==> config.mk <==
export PLATFORM = ihp-sg13g2
export DESIGN_NAME = conv_accumulator
export DESIGN_NICKNAME = d
export VERILOG_FILES = /design/src/rtl/conv_accumulator.sv
export SDC_FILE = /design/constraint.sdc
export NUM_CORES = 1
export LEC_CHECK = 0
export BUFFER_PORTS_ARGS = -buffer_cell sg13g2_buf_2
export CAP_MARGIN = 15
export CORE_ASPECT_RATIO = 1.1
export CORE_MARGIN = 20
export CORE_UTILIZATION = 55
export CTS_CLUSTER_SIZE = 4
export DETAILED_ROUTE_END_ITERATION = 8
export GPL_ROUTABILITY_DRIVEN = 0
export PLACE_DENSITY = 0.8
export SYNTH_ARGS = -nofsm -noshare
export SYNTH_HDL_FRONTEND = slang
export SYNTH_SLANG_ARGS = --single-unit
export TNS_END_PERCENT = 1
==> constraint.sdc <==
create_clock -name clk -period 3.75 [get_ports clk]
set_clock_uncertainty 0.05 [all_clocks]
set_input_delay 0.1875 -clock clk [delete_from_list [all_inputs] [get_ports clk]]
set_output_delay 0.1875 -clock clk [all_outputs]
set_load 0.01 [all_outputs]
==> src/rtl/conv_accumulator.sv <==
// conv_accumulator
//   Sums every TAPS consecutive signed tap products into one saturated
//   partial sum and hands it downstream over a valid/ready handshake.
//
// Ports
//   clk        rising-edge clock
//   rst_n      synchronous active-low reset
//   clear      synchronous abort of the partial window and any pending result
//   in_valid   in_data holds a product
//   in_ready   product accepted this cycle (follows out_ready while holding)
//   in_data    signed product, IN_WIDTH bits
//   out_valid  out_data/out_ovf hold a completed window sum
//   out_ready  downstream consumes the result this cycle
//   out_data   signed saturated window sum, ACC_WIDTH bits
//   out_ovf    a saturation occurred somewhere in this window
module conv_accumulator #(
    parameter int IN_WIDTH  = 16,
    parameter int ACC_WIDTH = 30,
    parameter int TAPS      = 9
) (
    input  logic                 clk,
    input  logic                 rst_n,
    input  logic                 clear,
    input  logic                 in_valid,
    output logic                 in_ready,
    input  logic [IN_WIDTH-1:0]  in_data,
    output logic                 out_valid,
    input  logic                 out_ready,
    output logic [ACC_WIDTH-1:0] out_data,
    output logic                 out_ovf
);

    localparam int CNT_W = (TAPS > 1) ? $clog2(TAPS) : 1;
    localparam logic [CNT_W-1:0]     LAST    = CNT_W'(TAPS - 1);
    localparam logic [ACC_WIDTH-1:0] ACC_MAX = {1'b0, {(ACC_WIDTH-1){1'b1}}};
    localparam logic [ACC_WIDTH-1:0] ACC_MIN = {1'b1, {(ACC_WIDTH-1){1'b0}}};

    typedef enum logic {ACCUM, HOLD} state_t;

    state_t               state;
    logic [CNT_W-1:0]     cnt;
    logic [ACC_WIDTH-1:0] acc;
    logic                 ovf;

    logic [ACC_WIDTH-1:0] ext;
    logic [ACC_WIDTH:0]   sum;
    logic [ACC_WIDTH-1:0] nxt_acc;
    logic                 nxt_ovf;
    logic                 in_acc;
    logic                 out_acc;

    // While holding a result, a new product may only enter if the result
    // leaves in the same cycle, so in_ready mirrors out_ready.
    assign in_ready = (state == ACCUM) || out_ready;
    assign in_acc   = in_valid && in_ready;
    assign out_acc  = out_valid && out_ready;

    // Load on tap 0, otherwise add with one guard bit; a guard/sign
    // disagreement means the true sum left the ACC_WIDTH range.
    always_comb begin
        ext     = {{(ACC_WIDTH-IN_WIDTH){in_data[IN_WIDTH-1]}}, in_data};
        sum     = {acc[ACC_WIDTH-1], acc} + {ext[ACC_WIDTH-1], ext};
        nxt_acc = sum[ACC_WIDTH-1:0];
        nxt_ovf = ovf;
        if (cnt == '0) begin
            nxt_acc = ext;
            nxt_ovf = 1'b0;
        end else if (sum[ACC_WIDTH] != sum[ACC_WIDTH-1]) begin
            nxt_acc = sum[ACC_WIDTH] ? ACC_MIN : ACC_MAX;
            nxt_ovf = 1'b1;
        end
    end

    always_ff @(posedge clk) begin
        if (!rst_n) begin
            state     <= ACCUM;
            cnt       <= '0;
            acc       <= '0;
            ovf       <= 1'b0;
            out_valid <= 1'b0;
            out_data  <= '0;
            out_ovf   <= 1'b0;
        end else if (clear) begin
            state     <= ACCUM;
            cnt       <= '0;
            out_valid <= 1'b0;
        end else begin
            if (out_acc) begin
                out_valid <= 1'b0;
                state     <= ACCUM;
            end
            // In HOLD an input accept implies an output accept and cnt==0,
            // so the product naturally starts the next window here.
            if (in_acc) begin
                acc <= nxt_acc;
                ovf <= nxt_ovf;
                if (cnt == LAST) begin
                    cnt       <= '0;
                    out_data  <= nxt_acc;
                    out_ovf   <= nxt_ovf;
                    out_valid <= 1'b1;
                    state     <= HOLD;
                end else begin
                    cnt <= cnt + CNT_W'(1);
                end
            end
        end
    end

endmodule

==> impl_metrics.ini, run 1 <==
[status]
status = finished, violations left
failed_checks = fanout limit

[finish]
area_growth_syn_to_layout_pct = 12.5
diodes = 0
stdcell_count = 894
final_nets = 905
drive_gt1_share_pct = 8.61
finalInstanceArea_mm2 = 0.0112

[floorplanning]
die-area_mm2 = 0.0304
nWellTaps = 0
fp.dieW_um = 168
die_y_um = 181
core-area_mm2 = 0.0174
rows = 36
num_io_pins = 54
start_util_pct = 57.2

[routing]
routedWlPerCell_um = 25.3
routed_wl_um = 22600
drc = 0
ant_nets = 0
dr.pass1.iters = 4
drtIter0Drc = 482
vias_per_cell = 6.62
via_count = 5918

[grt]
grt_pass1_vias = 5391
antenna_found_initial = 0
grt_use_total_pct = 9.92
grt-ovfl-total = 0
grt_pass1_wl_um = 35200
grt_start_max_net_pins = 17

[critical_path]
critPathCaptureType = register
crit_chain = a22oi_1 > or3_1 > a22oi_1 > a21o_1 > a221oi_1 > and4_1 > buf_1 > o21ai_1 > a221oi_1 > a21oi_1
r2r_start = acc[0]
crit_required_ns = 3.91
worstPathMaxFanout = 8
r2r_cells = 10
worst-path-buf-inv = 1
slowest_delay_ns = 0.42
critPathTopFamily = compound AO/OA/AOI/OAI gates
r2r-end = acc[14]
cp-start-kind = register
critPathKind = reg2reg
cp_slowest_cell = a221oi_1
r2r_setup_slack_ns = 1.25
arrival_ns = 2.66

[clocking]
cts_buffers = 17
root_buffer = buf_4
insertion_delay_ns = 0.34
cts_tree = built
cts.path.max_buffers = 2
h-tree-depth = 4
cts_setup_buffers = 0
clkTransAtPathRegs_ns = 0.03
clkSinkCount = 68

[power_and_ir_drop]
power_density_mw_per_mm2 = 167
leakage_nw = 435
irDropWorstVdd_mv = 4.78

[job]
cap_violations = 0

[timing]
slew_headroom_pct = 78.2
fmax_mhz = 400
setup_viol = 0
setup_tns_ns = 0
rsz0062_at_grt = false
period_share_pct = 66.7
period_needed_ns = 2.50
worstMarginPinSlew_ns = 0.546
drv_fanout = 1
hold_viol_final = 0
slew_violations = 0

[hold_path]
hold_depth = 4
hold_path_end = out_valid
hold_path.class = in2reg
hold_start = out_ready

[logic_synthesis]
yosysTopAreaCellShare_pct = 33.5
yosysMostFrequentCell = o21ai_1
ys_types = 34
synth_area_mm2 = 0.00994
yosysWarnings = 1
synth.area.top_cells = dfrbpq_1 (34%), o21ai_1 (7.5%), a21oi_1 (6.0%), nand2_1 (5.5%), nor2_1 (5.0%)
syn_area_per_cell_um2 = 13.0
ys_seq_elements = 68
yosys_most_used_dff = dfrbpq_1
synth_top_cell_by_area = dfrbpq_1
seq_area_frac_synth_pct = 33.5
synthesis.instances = 762
synth_common_cells = o21ai_1 (82), nand2_1 (75), dfrbpq_1 (68), nor2_1 (68), a21oi_1 (66)

[placed_design]
dp_hpwl_um = 18000
placed_cell_area_mm2 = 0.0107
portBuffers = 53
place_inst = 864
[flip-flops by register name, indices dropped and copies added, names as in the netlist]
signal / flops
out_data: 30
out_valid: 1
ovf: 1
acc: 30
cnt: 4
state: 1
out_ovf: 1
[placed cells by master (no fill, tap or decap), types with 32 or more instances in the layout]
| cell | instances |
|---|---|
| buf_1 | 57 |
| tiehi | 68 |
| nor3_1 | 32 |
| nor2_1 | 68 |
| dfrbpq_1 | 68 |
| nand2_1 | 75 |
| buf_2 | 53 |
| a21oi_1 | 66 |
| inv_1 | 37 |
| o21ai_1 | 82 |
| and2_1 | 43 |
[report_power, final]
part | switching [W] | total (W) | internal, W
combinational | 0.000180 | 0.000288 | 0.000108
sequential | 0.0000206 | 0.00103 | 0.00101
clock | 0.000221 | 0.000553 | 0.000331
[how the worst max path moves through the flow]
stage / to / cells after the start / from / slack, ns
after floorplan: acc[14] / 14 / in_data[2] / 1.87
final: acc[14] / 10 / acc[0] / 1.25
after global routing: out_data[14] / 10 / acc[0] / 1.05
after detailed placement: acc[14] / 11 / in_data[1] / 1.22
after CTS: acc[14] / 10 / acc[0] / 1.28
after global placement: acc[14] / 11 / in_data[1] / 1.35
[kinds of logic (layout without fill, tap and decap cells)]
logic type | count (synthesis) | count (layout) | share of synthesized area, %
XOR/XNOR | 19 | 19 | 2.78
other | 1 | 68 | 0.0730
AO/OA/AOI/OAI | 219 | 219 | 22.6
buffers and inverters | 100 | 165 | 7.52
multiplexers | 18 | 18 | 3.29
AND/OR/NAND/NOR | 337 | 337 | 30.2
flip-flops | 68 | 68 | 33.5
[worst reg2reg max path, delay by kind of cell (launching register included)]
family	cells	stage delay [ns]
DFF	1	0.21
AOI/OAI and AO/OA	7	1.41
buffers and inverters	1	0.22
and+or+nand+nor	2	0.48
[what timing repair did]
item                      CTS  global route
hold endpoints to repair    1             0
resized for setup           0             0
hold buffers                1             0
[cell type report]
type,count,area [um^2]
tie,68,494
sequential,68,3330
clock buffer,17,392
timing repair buffer,111,911
inverter,25,136
fill,933,6190
multi-input combinational,593,5850
clock inverter,12,65.3
[per-stage QoR]
stage          util, %  hold slack [ns]  setup slack [ns]  power [W]
2_1_floorplan        -            0.230              1.87    0.00126
3_3_place_gp      61.6            0.246              1.35    0.00131
3_5_place_dp      61.6            0.250              1.22    0.00132
4_1_cts           64.3           0.0161              1.28    0.00187
5_1_grt           64.3           0.0404              1.05    0.00194
6_report          64.3           0.0351              1.25    0.00187
[routing by layer]
| layer | GRT usage, % | wire length [um] | vias to the layer above |
|---|---|---|---|
| Metal4 | 0.650 | 1880 | 0 |
| Metal1 | - | - | 2910 |
| Metal3 | 14.5 | 9480 | 322 |
| Metal5 | 0 | 0 | - |
| Metal2 | 25.9 | 11300 | 2686 |
Power figures use the tool's default switching activity.
==> inputs of run 2 (changes only) <==
==> constraint.sdc (replaced) <==
create_clock -name clk -period 2.5 [get_ports clk]
set_clock_uncertainty 0.05 [all_clocks]
set_input_delay 0.125 -clock clk [delete_from_list [all_inputs] [get_ports clk]]
set_output_delay 0.125 -clock clk [all_outputs]
set_load 0.01 [all_outputs]
==> impl_metrics.ini, run 2 (synthesis results as in run 1) <==
[floorplanning]
fp.dieW_um = 168
rows = 36
die_y_um = 181
die-area_mm2 = 0.0304
num_io_pins = 54
core-area_mm2 = 0.0174
start_util_pct = 57.2
nWellTaps = 0

[placed_design]
portBuffers = 53
dp_hpwl_um = 18600
placed_cell_area_mm2 = 0.0108

[finish]
diodes = 0
final_nets = 921
drive_gt1_share_pct = 8.57
area_growth_syn_to_layout_pct = 13.9
finalInstanceArea_mm2 = 0.0113
final_cell_mix = o21ai_1 (82), nand2_1 (75), buf_1 (70)
final_common_cell = o21ai_1
fillerInstances = 926
reg_top3 = acc x30, out_data x30, cnt x4

[timing]
setup_tns_ns = 0
slew_headroom_pct = 75.7
fmax_mhz = 434
period_needed_ns = 2.31
period_share_pct = 92.3
worstMarginPinSlew_ns = 0.610
slew_violations = 0
setup_viol = 0
rsz0062_at_grt = false
hold_viol_final = 0
drv_fanout = 1

[critical_path]
r2r-end = out_data[5]
crit_path_start = acc[0]
worstPathMaxFanout = 8
r2r_start = acc[0]
r2r_cells = 11
arrival_ns = 2.49
crit_required_ns = 2.68
critPathCaptureType = register
r2r_setup_slack_ns = 0.19
cp-start-kind = register
critPathKind = reg2reg

[routing]
drc = 0
via_count = 6069
routedWlPerCell_um = 26.1
vias_per_cell = 6.67
routed_wl_um = 23700
dr.pass1.iters = 5
ant_nets = 0
drtIter0Drc = 462

[hold_path]
hold_start = in_data[12]
hold_path_end = acc[12]
hold_path.class = in2reg
hold_depth = 3

[clocking]
h-tree-depth = 4
clkTransAtPathRegs_ns = 0.04
clkSinkCount = 68
root_buffer = buf_4
cts.path.max_buffers = 2
cts_tree = built
insertion_delay_ns = 0.34
cts_buffers = 17

[grt]
grt_pass1_wl_um = 37200
grt_start_max_net_pins = 17
antenna_found_initial = 0
grt-ovfl-total = 0
grt_use_total_pct = 10.5
grt_pass1_vias = 5623

[status]
failed_checks = fanout limit
status = finished, violations left

[job]
cap_violations = 0

[power_and_ir_drop]
power_density_mw_per_mm2 = 249
irDropWorstVdd_mv = 3.91
leakage_nw = 430
-- run 2: cell types whose count changed in the layout (fill, tap and decap cells not counted) --
cell | previous run | this run
buf_1 | 57 | 70
dlygate4sd3_1 | 1 | 3
buf_2 | 53 | 54
-- run 2: critical path: stages, from the launching register on --
cell and delay (ns):
dfrbpq_1 0.21, a22oi_1 0.16, or4_1 0.17, a22oi_1 0.15
a21o_1 0.22, a221oi_1 0.30, buf_1 0.16, buf_1 0.19
a22oi_1 0.11, nor3_1 0.26, o21ai_1 0.12, and2_1 0.09
-- run 2: worst max-delay path by stage --
stage,end,slack [ns],cells past startpoint
after CTS,out_data[7],0.18,11
final,out_data[5],0.19,11
after floorplan,acc[14],0.62,13
after global routing,out_data[7],0.003,11
after detailed placement,out_data[7],0.18,12
after global placement,out_data[4],0.30,12
-- run 2: report_power, final --
group | switching, W | internal [W] | total (W)
Clock | 0.000335 | 0.000497 | 0.000833
Sequential | 0.0000336 | 0.00151 | 0.00155
Combinational | 0.000274 | 0.000168 | 0.000442
Total | 0.000643 | 0.00218 | 0.00282
-- run 2: cell type report --
| type | instances | area (um^2) | area share, % |
|---|---|---|---|
| Multi-Input combinational cell | 593 | 5850 | 51.7 |
| Sequential cell | 68 | 3330 | 29.4 |
| Clock buffer | 17 | 392 | 3.46 |
| Tie cell | 68 | 494 | 4.36 |
| Clock inverter | 12 | 65.3 | 0.577 |
| Timing Repair Buffer | 127 | 1050 | 9.25 |
| Inverter | 25 | 136 | 1.20 |
-- run 2: repair_timing --
action / in CTS / in global routing
gates resized for setup: 0 / 0
endpoints found under the setup margin: 0 / 10
setup buffers: 0 / 3
hold buffers: 3 / 0
hold endpoints to repair: 2 / 0
-- run 2: metrics by stage --
stage / hold WS, ns / instances / utilization, % / total power (W) / worst slack, ns
floorplan: 0.203 / 829 / - / 0.00189 / 0.623
global placement: 0.244 / 875 / 62.1 / 0.00197 / 0.302
detailed placement: 0.248 / 875 / 62.1 / 0.00199 / 0.183
CTS: 0.00216 / 907 / 65.0 / 0.00282 / 0.185
global route: 0.0133 / 910 / 65.1 / 0.00293 / 0.00305
finish: 0.0164 / 910 / 65.1 / 0.00282 / 0.194
-- run 2: routing by layer --
| layer | track usage [%] | part of all wire, % | routed length (um) | up-vias |
|---|---|---|---|---|
| Metal3 | 15.2 | 41 | 9780 | 390 |
| Metal4 | 0.931 | 10 | 2410 | 14 |
| Metal5 | 0 | 0.45 | 106 | - |
| Metal1 | - | - | - | 2946 |
| Metal2 | 27.4 | 48 | 11400 | 2719 |
